## config.mk

```make
export PLATFORM = asap7
export DESIGN_NAME = apb_timer_slave
export DESIGN_NICKNAME = d
export VERILOG_FILES = /design/src/rtl/apb_timer_slave.sv
export SDC_FILE = /design/constraint.sdc
export NUM_CORES = 1
export LEC_CHECK = 0
export BUFFER_PORTS_ARGS = -buffer_cell BUFx2_ASAP7_75t_R
export CAP_MARGIN = 20
export CORE_MARGIN = 1
export CORE_UTILIZATION = 41
export CORNER = TC
export DETAILED_ROUTE_END_ITERATION = 10
export HOLD_SLACK_MARGIN = 15.0
export PLACE_DENSITY = 0.73
export SLEW_MARGIN = 20
export SYNTH_ARGS = -nofsm -noshare
export SYNTH_HDL_FRONTEND = slang
export SYNTH_SLANG_ARGS = --single-unit
```

## constraint.sdc

```tcl
# times in ps, capacitances in fF
create_clock -name hclk -period 550 [get_ports hclk]
set_input_delay 27.5 -clock hclk [delete_from_list [all_inputs] [get_ports hclk]]
set_output_delay 27.5 -clock hclk [all_outputs]
set_load 2 [all_outputs]
```

## src/rtl/apb_timer_slave.sv

```systemverilog
// apb_timer_slave: zero-wait-state APB peripheral with a prescaled 32-bit
// down-counter, optional auto-reload and a level interrupt.
//
// Handshake: a transfer is one setup cycle (psel=1, penable=0) followed by
// one access cycle (psel=1, penable=1). Reads capture prdata at the edge
// that ends the setup cycle. Writes commit at the edge that ends the access
// cycle, and only when the FSM is in SETUP, so each transfer commits once.
// penable seen outside SETUP is ignored.
module apb_timer_slave #(
   parameter int          PSC_W      = 8,
   parameter logic [31:0] RESET_LOAD = 32'hFFFF_FFFF
) (
   input  logic        hclk,
   input  logic        hreset,
   input  logic        psel,
   input  logic        penable,
   input  logic        pwrite,
   input  logic [31:0] paddr,
   input  logic [31:0] pwdata,
   output logic [31:0] prdata,
   output logic        irq,
   output logic [1:0]  dbg_state
);

   typedef enum logic [1:0] {
      ST_IDLE   = 2'd0,
      ST_SETUP  = 2'd1,
      ST_ACCESS = 2'd2
   } apb_state_t;

   localparam logic [1:0] A_CTRL  = 2'd0;
   localparam logic [1:0] A_LOAD  = 2'd1;
   localparam logic [1:0] A_COUNT = 2'd2;
   localparam logic [1:0] A_STAT  = 2'd3;

   apb_state_t       state, state_nxt;
   logic             wr_commit, rd_load;
   logic [1:0]       addr;
   logic             ctrl_en, ctrl_reload, ctrl_ie;
   logic [PSC_W-1:0] ctrl_psc;
   logic [PSC_W-1:0] pcnt;
   logic [31:0]      load_q, count_q;
   logic             exp_q;
   logic             tick, expire;
   logic             ctrl_wr, load_wr, stat_clr;
   logic [31:0]      rd_data;
   logic             unused_addr_bits;

   assign addr             = paddr[3:2];
   assign unused_addr_bits = ^{paddr[31:4], paddr[1:0]};
   assign dbg_state        = state;

   // APB state register
   always_ff @(posedge hclk or posedge hreset) begin
      if (hreset) state <= ST_IDLE;
      else        state <= state_nxt;
   end

   // APB next-state and transfer strobes
   always_comb begin
      state_nxt = state;
      wr_commit = 1'b0;
      rd_load   = psel & ~penable & ~pwrite;
      case (state)
         ST_IDLE: begin
            if (psel && !penable) state_nxt = ST_SETUP;
         end
         ST_SETUP: begin
            if (!psel) state_nxt = ST_IDLE;
            else if (penable) begin
               state_nxt = ST_ACCESS;
               wr_commit = pwrite;
            end
         end
         ST_ACCESS: begin
            if (psel && !penable) state_nxt = ST_SETUP;
            else                  state_nxt = ST_IDLE;
         end
         default: state_nxt = ST_IDLE;
      endcase
   end

   // a LOAD write restarts the count, so it suppresses any tick/expiry that edge
   assign ctrl_wr  = wr_commit & (addr == A_CTRL);
   assign load_wr  = wr_commit & (addr == A_LOAD);
   assign stat_clr = wr_commit & (addr == A_STAT) & pwdata[0];
   assign tick     = ctrl_en & (pcnt == ctrl_psc);
   assign expire   = tick & (count_q == 32'd0) & ~load_wr;
   assign irq      = exp_q & ctrl_ie;

   // control register; a CTRL write overrides the one-shot EN clear
   always_ff @(posedge hclk or posedge hreset) begin
      if (hreset) begin
         ctrl_en     <= 1'b0;
         ctrl_reload <= 1'b0;
         ctrl_ie     <= 1'b0;
         ctrl_psc    <= '0;
      end else if (ctrl_wr) begin
         ctrl_en     <= pwdata[0];
         ctrl_reload <= pwdata[1];
         ctrl_ie     <= pwdata[2];
         ctrl_psc    <= pwdata[4 +: PSC_W];
      end else if (expire && !ctrl_reload) begin
         ctrl_en     <= 1'b0;
      end
   end

   // reload value
   always_ff @(posedge hclk or posedge hreset) begin
      if (hreset)       load_q <= RESET_LOAD;
      else if (load_wr) load_q <= pwdata;
   end

   // prescaler: held at 0 while disabled, wraps to 0 on every tick
   always_ff @(posedge hclk or posedge hreset) begin
      if (hreset)                          pcnt <= '0;
      else if (!ctrl_en || load_wr || tick) pcnt <= '0;
      else                                 pcnt <= pcnt + 1'b1;
   end

   // down-counter with restart on LOAD write and optional reload on expiry
   always_ff @(posedge hclk or posedge hreset) begin
      if (hreset)                count_q <= 32'd0;
      else if (load_wr)          count_q <= pwdata;
      else if (tick) begin
         if (count_q != 32'd0)   count_q <= count_q - 32'd1;
         else if (ctrl_reload)   count_q <= load_q;
      end
   end

   // expiry flag; a set in the same cycle as a W1C wins
   always_ff @(posedge hclk or posedge hreset) begin
      if (hreset)        exp_q <= 1'b0;
      else if (expire)   exp_q <= 1'b1;
      else if (stat_clr) exp_q <= 1'b0;
   end

   // read mux, unmapped bits are zero
   always_comb begin
      rd_data = 32'd0;
      case (addr)
         A_CTRL:  rd_data = {{(28 - PSC_W){1'b0}}, ctrl_psc, 1'b0,
                             ctrl_ie, ctrl_reload, ctrl_en};
         A_LOAD:  rd_data = load_q;
         A_COUNT: rd_data = count_q;
         A_STAT:  rd_data = {31'd0, exp_q};
         default: rd_data = 32'd0;
      endcase
   end

   // read data captured at the end of the setup phase and held until the next one
   always_ff @(posedge hclk or posedge hreset) begin
      if (hreset)       prdata <= 32'd0;
      else if (rd_load) prdata <= rd_data;
   end

endmodule

```

==> results of run 1 <==
state kept, by name (all words and copies together) (netlist names):
name	flops
ctrl_en	1
ctrl_reload	1
load_q	32
dbg_state	2
ctrl_psc	8
ctrl_ie	1
count_q	32
pcnt	8
prdata	32
exp_q	1
cell type report:
cell class	instances	area (um2)	area share [%]
Clock inverter	6	0.452	0.354
Timing Repair Buffer	190	14.2	11.1
Sequential cell	118	44.7	35.0
Clock buffer	25	4.65	3.64
Multi-Input combinational cell	463	51.1	40.0
Tap cell	116	3.38	2.65
Inverter	91	4.04	3.16
Tie cell	118	5.16	4.04
through the flow:
stage          area (um2)  total power, W  setup slack, ps
4_1_cts               127        0.000736             95.8
5_1_grt               128        0.000757             82.6
6_report              128        0.000736             89.5
2_1_floorplan         110        0.000407             19.6
3_3_place_gp          115        0.000440              103
3_5_place_dp          115        0.000442              101
cell usage after synthesis, drive strengths merged (7+ instances only):
library cell / instances
INV: 91
AOI221: 12
AND4: 21
AND5: 13
OA211: 35
AO21: 16
AND2: 21
XNOR2: 8
NAND2: 48
DFFASRHQN: 118
NOR2: 10
OAI22: 7
AND3: 53
OA21: 47
AO32: 16
AO221: 26
AOI21: 39
OR3: 56
AO22: 7
BUF: 57
report_power, final:
part / leakage [nW] / internal, W / switching [W]
sequential: 20.8 / 0.000252 / 0.0000325
combinational: 67.6 / 0.0000881 / 0.0000814
clock: 7.29 / 0.000175 / 0.000106
cells by family (layout without fill, tap and decap cells):
kind of cell              count (synthesis)  count (layout)
AOI/OAI and AO/OA                       220             220
DFF                                     118             118
and+or+nand+nor                         233             233
xor gates and xnor gates                 10              10
buffers and inverters                   148             312
other                                     1             118
worst min-delay path, delay by kind of cell:
| kind | cells | cell delay (ps) |
|---|---|---|
| buffers and inverters | 4 | 69 |
| AO/OA/AOI/OAI | 1 | 22 |
layer usage:
layer,vias up,share of wire (%)
M6,0,0.038
M5,2,2.2
M1,3065,-
M2,4732,34
M3,761,49
M7,-,0
M4,72,14
worst paths after layout:
| kind | start | end | slack (ps) | cells past startpoint |
|---|---|---|---|---|
| worst min register to register | prdata[14]$_DFFE_PP0P_ | prdata[14]$_DFFE_PP0P_ | 57 | 1 |
| worst max register to register | count_q[0]$_DFFE_PP0P_ | count_q[18]$_DFFE_PP0P_ | 90 | 6 |
| max in group asynchronous | hreset | load_q[24]$_DFFE_PP1P_ | 364 | 6 |
| min in group asynchronous | hreset | prdata[4]$_DFFE_PP0P_ | 29 | 5 |
| worst min-delay path | pwdata[6] | load_q[6]$_DFFE_PP1P_ | 19 | 5 |
| worst max-delay path | count_q[0]$_DFFE_PP0P_ | count_q[18]$_DFFE_PP0P_ | 90 | 6 |
==> metrics, run 1 <==
complex-gate fraction of the synthesized area 25.9%; # clock sinks 118; commonest non-fill, non-tap cells in the layout 178 x BUFx2, 118 x DFFASRHQNx1, 118 x TIEHIx1; critical-path maximum fanout 21; worst hold margin 19.3 ps; register area share after synthesis 42.7%; chip width 18.0 um; clock buffer depth 2; Post-DRT Antenna Nets 0; clk_skew 9.11 ps; DIE AREA 323 um2; Inserted Clock Buffers 17; gr usage total 9.87%; Root Buffer BUFx4; Post-Place Cells 993; M3 WL 1.30 mm; status complete, no violations; postcts setup bufs 0; adder-cell share of the synthesized area 0%; max frequency 2.17 GHz; leakage 95.7 nW; worst setup path category flip-flop to flip-flop; Peak VDD IR 2.69 mV; most common cell after layout, fill and taps aside BUFx2; H-tree Lvls 4; crit path DAT 524 ps; RSZ-0062 raised after global routing no; Util after Layout 51.2%; Routability Congestion 0.587; drt drc 0; final setup TNS 0 ps; Initial Utilization 42.0%; Worst Tran Pin Value 212 ps; post_cts resized 0; final WL 2.64 mm; vias in the first global route 7,792; Power Dens Cells 5770 nW/um2; final period utilization 83.7%; vias per cell 7.66; First-pass DRT Iterations 4; number of synthesis warnings 1; WP buf/inv 0; CTS Hold Bufs 100; GRT Residual Overflow 0; # setup viols final 0; M3 global-route usage 20.1%; Worst path slowest cell DFFASRHQNx1; post-synth top area share 42.7%; M4 WL 371 um; crit path cell chain AND3x4, AND3x1, AND5x1, AND2x4, AO21x1, AO22x2; Worst setup SP type flip-flop; Hold Vio Cnt, Final 0; xor/xnor share of the synthesized area 1.53%; antenna fix cells 0; WL M2 911 um; syn_area_per_cell 0.143 um2; Vias 8,632; cell count after synthesis 730; Rows 58; Critical Path Max Stage Delay 84 ps; layout cell share with drive strength beyond 1 34.9%; CP endpoint kind flip-flop; Max Slew Vio Count 0; Max-Cap Viols 0; WP data required 613 ps; min Tclk post-route 460 ps; Simple-Gate Fraction of Synth Area 21.3%; initial detailed-routing violation count 336; DPL Wire Length 1.72 mm; fill count 1,271; largest net degree at the start of global routing 72; GRT M4 Usage 2.89%; Nets 1,068; port bufs 73; Die H 18.0 um; Routed WL per cell 2.35 um; Seq cells post-synth 118; area grow syn2layout 21.9%; global-route wire length before repair 4.08 mm; CTS tree done; critical path's top delay family simple AND/OR/NAND/NOR gates; global-route M2 utilization 23.2%; Synth area leader DFFASRHQNx1; worst-skew pair later-pin latency 88 ps; FFs w/ async S/R, synth 100%; Ports 104; Synth area leaders DFFASRHQNx1 43%, OR3x1 4.7%, OA21x2 4.6%, AOI21x1 4.3%, AND3x1 4.1%; Cell Area, Synth 105 um2; Layout Cells excl Fill 1,127; worst hold path class primary input to flip-flop; core box area 249 um2; Reg clk slew, reported paths 14 ps; main combinational cell family by area after synthesis compound AO/OA/AOI/OAI gates; post-synth cell types 42; slew margin rel. 33.7%; gr busiest metal M2; ys flop type DFFASRHQNx1
Power figures use the tool's default switching activity.
==> run 2: changes to the inputs <==
==> constraint.sdc (replaced) <==
# times in ps, capacitances in fF
create_clock -name hclk -period 430 [get_ports hclk]
set_input_delay 21.5 -clock hclk [delete_from_list [all_inputs] [get_ports hclk]]
set_output_delay 21.5 -clock hclk [all_outputs]
set_load 2 [all_outputs]
==> metrics, run 2 (synthesis results as in run 1) <==
status complete, no violations (unchanged); Routability Congestion 0.599 (was 0.587); vias in the first global route 8,007 (was 7,792); Routed WL per cell 2.25 um (was 2.35 um); DPL Wire Length 1.72 mm (about the same); Nets 1,111 (was 1,068); Power Internal 0.000659 W (was 0.000516 W); sw power 0.000284 W (was 0.000220 W); Worst setup SP type flip-flop (unchanged); Hold Vio Cnt, Final 0 (unchanged); postcts setup bufs 0 (unchanged); gr usage total 9.86% (was 9.87%); fill count 1,276 (was 1,271); # setup viols final 0 (unchanged); CP endpoint kind flip-flop (unchanged); Power Dens Cells 7190 nW/um2 (was 5770 nW/um2); final setup TNS 0 ps (unchanged); Reg clk slew, reported paths 15 ps (was 14 ps); initial detailed-routing violation count 249 (was 336); Inserted Clock Buffers 17 (unchanged); worst hold path class primary input to flip-flop (unchanged); final period utilization 91.6% (was 83.7%); GRT Residual Overflow 0 (unchanged); First-pass DRT Iterations 4 (unchanged); clk_skew 5.58 ps (was 9.11 ps); Ports 104 (unchanged); worst-skew pair later-pin latency 86 ps (was 88 ps); area grow syn2layout 25.2% (was 21.9%); Clk pwr share 37.7% (was 38.3%); worst hold stages 4 (was 5); drt drc 0 (unchanged); Max Slew Vio Count 0 (unchanged); final WL 2.63 mm (was 2.64 mm); global-route wire length before repair 4.10 mm (was 4.08 mm); Max-Cap Viols 0 (unchanged); Regs by FF count count_q x32, load_q x32, prdata x32 (unchanged); chip width 18.0 um (unchanged); Die H 18.0 um (unchanged); Worst Tran Pin Value 215 ps (was 212 ps); crit path DAT 460 ps (was 524 ps); Rows 58 (unchanged); critical-path maximum fanout 14 (was 21); Comb power frac 23.9% (was 23.0%); port bufs 73 (unchanged); core box area 249 um2 (unchanged); Initial Utilization 42.0% (unchanged); CTS tree done (unchanged); most common cell after layout, fill and taps aside BUFx2 (unchanged); layout cell share with drive strength beyond 1 37.6% (was 34.9%); r2r worst-path depth 7 (was 6); # clock sinks 118 (unchanged); RSZ-0062 raised after global routing no (unchanged); antenna fix cells 0 (unchanged); sw frac 30.1% (was 29.9%); Peak VDD IR 2.78 mV (was 2.69 mV); clock buffer depth 2 (unchanged); DIE AREA 323 um2 (unchanged); H-tree Lvls 4 (unchanged); Vias 8,892 (was 8,632); slew margin rel. 32.9% (was 33.7%); Util after Layout 52.6% (was 51.2%); min Tclk post-route 394 ps (was 460 ps); WP data required 496 ps (was 613 ps); Post-DRT Antenna Nets 0 (unchanged); leakage 101 nW (was 95.7 nW); commonest non-fill, non-tap cells in the layout 207 x BUFx2, 118 x DFFASRHQNx1, 118 x TIEHIx1 (was 178 x BUFx2, 118 x DFFASRHQNx1, 118 x TIEHIx1); worst setup path category flip-flop to flip-flop (unchanged); largest net degree at the start of global routing 78 (was 72); Root Buffer BUFx4 (unchanged); max frequency 2.54 GHz (was 2.17 GHz); sequential share of power 38.4% (was 38.7%); vias per cell 7.60 (was 7.66)
[run 2: changes by cell type in the layout (fill, tap and decap cells not counted)]
cell / delta
INVx4: +1
BUFx10: +2
BUFx2: +29
BUFx8: -1
BUFx3: +14
INVx3: -1
BUFx6f: -1
[run 2: through the flow]
| step | worst slack [ps] | power (W) | instance area, um2 | hold slack (ps) | std cells |
|---|---|---|---|---|---|
| 6_report | 36.0 | 0.000943 | 131 | 17.1 | 1170 |
| 5_1_grt | 31.8 | 0.000969 | 131 | 15.3 | 1170 |
| 4_1_cts | 49.2 | 0.000942 | 131 | 15.2 | 1162 |
| 3_5_place_dp | 53.0 | 0.000568 | 117 | 48.2 | 1008 |
| 3_3_place_gp | 57.3 | 0.000565 | 117 | 47.5 | 1008 |
| 2_1_floorplan | 93.9 | 0.000520 | 110 | 24.9 | 847 |
[run 2: routing by layer]
metal | wire length (um) | global-route usage (%) | vias to the layer above
M7 | 0 | 0 | -
M6 | 0 | 0 | 0
M5 | 49 | 2.12 | 0
M4 | 353 | 2.66 | 69
M3 | 1320 | 20.0 | 765
M2 | 909 | 23.5 | 4907
M1 | - | - | 3151
[run 2: power groups by stage]
stage / sequential, W / clock (W) / combinational (W)
detailed placement: 0.000368 / 0 / 0.000200
CTS: 0.000363 / 0.000357 / 0.000223
finish: 0.000362 / 0.000356 / 0.000225
floorplan: 0.000364 / 0 / 0.000156
global placement: 0.000367 / 0 / 0.000198
global route: 0.000365 / 0.000368 / 0.000236
[run 2: what timing repair did]
action / 4_1_cts / 5_1_grt
gates resized for setup: 0 / 0
hold endpoints to repair: 121 / 8
hold buffers: 123 / 8
[run 2: worst max-delay path, cell delays in order, from the launching register on]
cell	delay [ps]
DFFASRHQNx1	77
AND4x1	46
AND3x1	43
NAND2x1	19
OR5x1	86
AND2x2	59
AOI21x1	18
BUFx2	21
[run 2: worst paths after layout]
path	startpoint	to	slack, ps
hold / removal	pwrite	prdata[27]$_DFFE_PP0P_	17
setup reg to reg	count_q[3]$_DFFE_PP0P_	count_q[1]$_DFFE_PP0P_	36
setup / recovery	count_q[3]$_DFFE_PP0P_	count_q[1]$_DFFE_PP0P_	36
min in group asynchronous	hreset	prdata[3]$_DFFE_PP0P_	33
hold reg to reg	prdata[28]$_DFFE_PP0P_	prdata[28]$_DFFE_PP0P_	57
max in group asynchronous	hreset	load_q[9]$_DFFE_PP1P_	256
[run 2: area by class of cell]
class	instances	area [um2]	area share [%]
well taps	116	3.38	2.58
inverters	91	4.04	3.08
repair buffers	233	17.7	13.5
tie cells	118	5.16	3.94
multi-input cells	463	51.1	39.0
flip-flops and latches	118	44.7	34.1
clock buffers	25	4.55	3.47
clock inverters	6	0.467	0.356
==> run 3: changes to the inputs <==
--- a/config.mk
+++ b/config.mk
@@ -13,6 +13,7 @@
 export DETAILED_ROUTE_END_ITERATION = 10
 export HOLD_SLACK_MARGIN = 15.0
 export PLACE_DENSITY = 0.73
+export SETUP_SLACK_MARGIN = 40.0
 export SLEW_MARGIN = 20
 export SYNTH_ARGS = -nofsm -noshare
 export SYNTH_HDL_FRONTEND = slang
==> metrics, run 3 (synthesis results as in run 1) <==
status complete, no violations (unchanged); Critical Path Max Stage Delay 78 ps (was 86 ps); drt drc 0 (unchanged); M4 WL 340 um (was 353 um); clk_skew 5.12 ps (was 5.58 ps); Ports 104 (unchanged); Regs by FF count count_q x32, load_q x32, prdata x32 (unchanged); Nets 1,111 (unchanged); fill count 1,278 (was 1,276); final period utilization 88.3% (was 91.6%); most common cell after layout, fill and taps aside BUFx2 (unchanged); critical path's top delay family simple AND/OR/NAND/NOR gates (unchanged); max frequency 2.63 GHz (was 2.54 GHz); r2r worst-path depth 7 (unchanged); vias per cell 7.66 (was 7.60); leakage 101 nW (about the same); Post-DRT Antenna Nets 0 (unchanged); worst-skew pair later-pin latency 86 ps (about the same); reg2reg end count_q[25]$_DFFE_PP0P_ (was count_q[1]$_DFFE_PP0P_); H-tree Lvls 4 (unchanged); RR Startpoint count_q[3]$_DFFE_PP0P_ (unchanged); core box area 249 um2 (unchanged); crit path DAT 457 ps (was 460 ps); Initial Utilization 42.0% (unchanged); sequential share of power 38.4% (about the same); First-pass DRT Iterations 4 (unchanged); crit path cell chain AND4x1, AND3x1, AND5x1, AND2x4, AO21x1, BUFx3, OAI22x1 (was AND4x1, AND3x1, NAND2x1, OR5x1, AND2x2, AOI21x1, BUFx2); Peak VDD IR 2.78 mV (about the same); Clk pwr share 37.7% (about the same); DIE AREA 323 um2 (unchanged); WP data required 507 ps (was 496 ps); Critical Path Source count_q[3]$_DFFE_PP0P_ (unchanged); GRT Residual Overflow 0 (unchanged); min Tclk post-route 380 ps (was 394 ps); DPL Wire Length 1.72 mm (unchanged); final setup TNS 0 ps (unchanged); port bufs 73 (unchanged); chip width 18.0 um (unchanged); Routed WL per cell 2.26 um (was 2.25 um); Root Buffer BUFx4 (unchanged); Util after Layout 52.6% (about the same); Routability Congestion 0.599 (unchanged); Reg clk slew, reported paths 14 ps (was 15 ps); M3 WL 1.34 mm (was 1.32 mm); antenna fix cells 0 (unchanged); Hold Vio Cnt, Final 0 (unchanged); commonest non-fill, non-tap cells in the layout 207 x BUFx2, 118 x DFFASRHQNx1, 118 x TIEHIx1 (unchanged); CTS tree done (unchanged); gr usage total 9.86% (unchanged); Max Slew Vio Count 0 (unchanged); R2R Setup Slk 50 ps (was 36 ps); Power Dens Cells 7200 nW/um2 (was 7190 nW/um2); critical-path maximum fanout 21 (was 14); area grow syn2layout 25.2% (about the same); initial detailed-routing violation count 251 (was 249); Worst path slowest cell DFFASRHQNx1 (was OR5x1); # clock sinks 118 (unchanged); Die H 18.0 um (unchanged); slew margin rel. 32.1% (was 32.9%); Max-Cap Viols 0 (unchanged); Worst setup SP type flip-flop (unchanged); worst setup path category flip-flop to flip-flop (unchanged); Vias 8,957 (was 8,892); vias in the first global route 8,007 (unchanged); layout cell share with drive strength beyond 1 37.7% (was 37.6%); clock buffer depth 2 (unchanged); global-route wire length before repair 4.10 mm (unchanged); worst setup path endpoint count_q[25]$_DFFE_PP0P_ (was count_q[1]$_DFFE_PP0P_); Comb power frac 23.9% (about the same); Seq. cell area 44.7 um2 (unchanged); multi-input logic area 51.1 um2 (about the same); # setup viols final 0 (unchanged); worst hold path class primary input to flip-flop (unchanged); Rows 58 (unchanged); final WL 2.65 mm (was 2.63 mm); sw power 0.000285 W (was 0.000284 W); WL M2 921 um (was 909 um); critical path depth 7 (unchanged); largest net degree at the start of global routing 78 (unchanged); CP endpoint kind flip-flop (unchanged); Inserted Clock Buffers 17 (unchanged); Worst Tran Pin Value 217 ps (was 215 ps); WP buf/inv 1 (unchanged); sw frac 30.2% (was 30.1%); RSZ-0062 raised after global routing no (unchanged); Highest Signal Layer M5 (unchanged); Power Internal 0.000659 W (about the same)
-- run 3: cell types whose count changed in the layout (fill, tap and decap cells not counted) --
cell / before / now
OR5x1: 3 / 2
OR5x2: 0 / 1
-- run 3: repair_timing --
item / in CTS / in global routing
hold buffers: 123 / 8
endpoints found under the hold margin: 121 / 8
endpoints found under the setup margin: 0 / 10
setup buffers: 0 / 0
resized for setup: 0 / 1
-- run 3: metal layers --
metal	vias up	global-route usage, %
M7	-	0
M6	0	0
M5	0	2.12
M4	72	2.66
M3	780	20.0
M2	4954	23.5
M1	3151	-
-- run 3: area by class of cell --
class / count / area share [%]
Inverter: 91 / 3.08
Tie cell: 118 / 3.94
Sequential cell: 118 / 34.1
Clock inverter: 6 / 0.356
Timing Repair Buffer: 233 / 13.5
Tap cell: 116 / 2.58
Clock buffer: 25 / 3.47
Multi-Input combinational cell: 463 / 39.0
-- run 3: through the flow --
step | power (W) | area (um2) | instances | hold slack (ps) | setup slack (ps)
floorplan | 0.000520 | 110 | 847 | 24.9 | 93.9
detailed placement | 0.000568 | 117 | 1008 | 48.2 | 53.0
global placement | 0.000565 | 117 | 1008 | 47.5 | 57.3
finish | 0.000944 | 131 | 1170 | 17.1 | 50.2
global route | 0.000969 | 131 | 1170 | 15.3 | 43.6
CTS | 0.000942 | 131 | 1162 | 15.2 | 49.2
-- run 3: worst register-to-register path: stages (launching register included) --
cell and delay [ps]:
DFFASRHQNx1 78, AND4x1 46, AND3x1 43, AND5x1 61, AND2x4 44, AO21x1 48
BUFx3 36, OAI22x1 17
-- run 3: power groups by stage --
| stage | Combinational, W | Sequential (W) | Clock [W] |
|---|---|---|---|
| 4_1_cts | 0.000223 | 0.000363 | 0.000357 |
| 5_1_grt | 0.000236 | 0.000365 | 0.000368 |
| 2_1_floorplan | 0.000156 | 0.000364 | 0 |
| 3_5_place_dp | 0.000200 | 0.000368 | 0 |
| 6_report | 0.000225 | 0.000363 | 0.000356 |
| 3_3_place_gp | 0.000198 | 0.000367 | 0 |
-- run 3: worst min-delay path by stage --
stage,startpoint,endpoint,cells after the start
final,pwdata[3],load_q[3]$_DFFE_PP1P_,5
after global routing,pwdata[6],ctrl_psc[2]$_DFFE_PP0P_,5
after CTS,pwdata[17],load_q[17]$_DFFE_PP1P_,5
after detailed placement,hreset,prdata[4]$_DFFE_PP0P_,2
after global placement,penable,dbg_state[1]$_DFFE_PP0P_,2
after floorplan,psel,dbg_state[1]$_DFFE_PP0P_,1
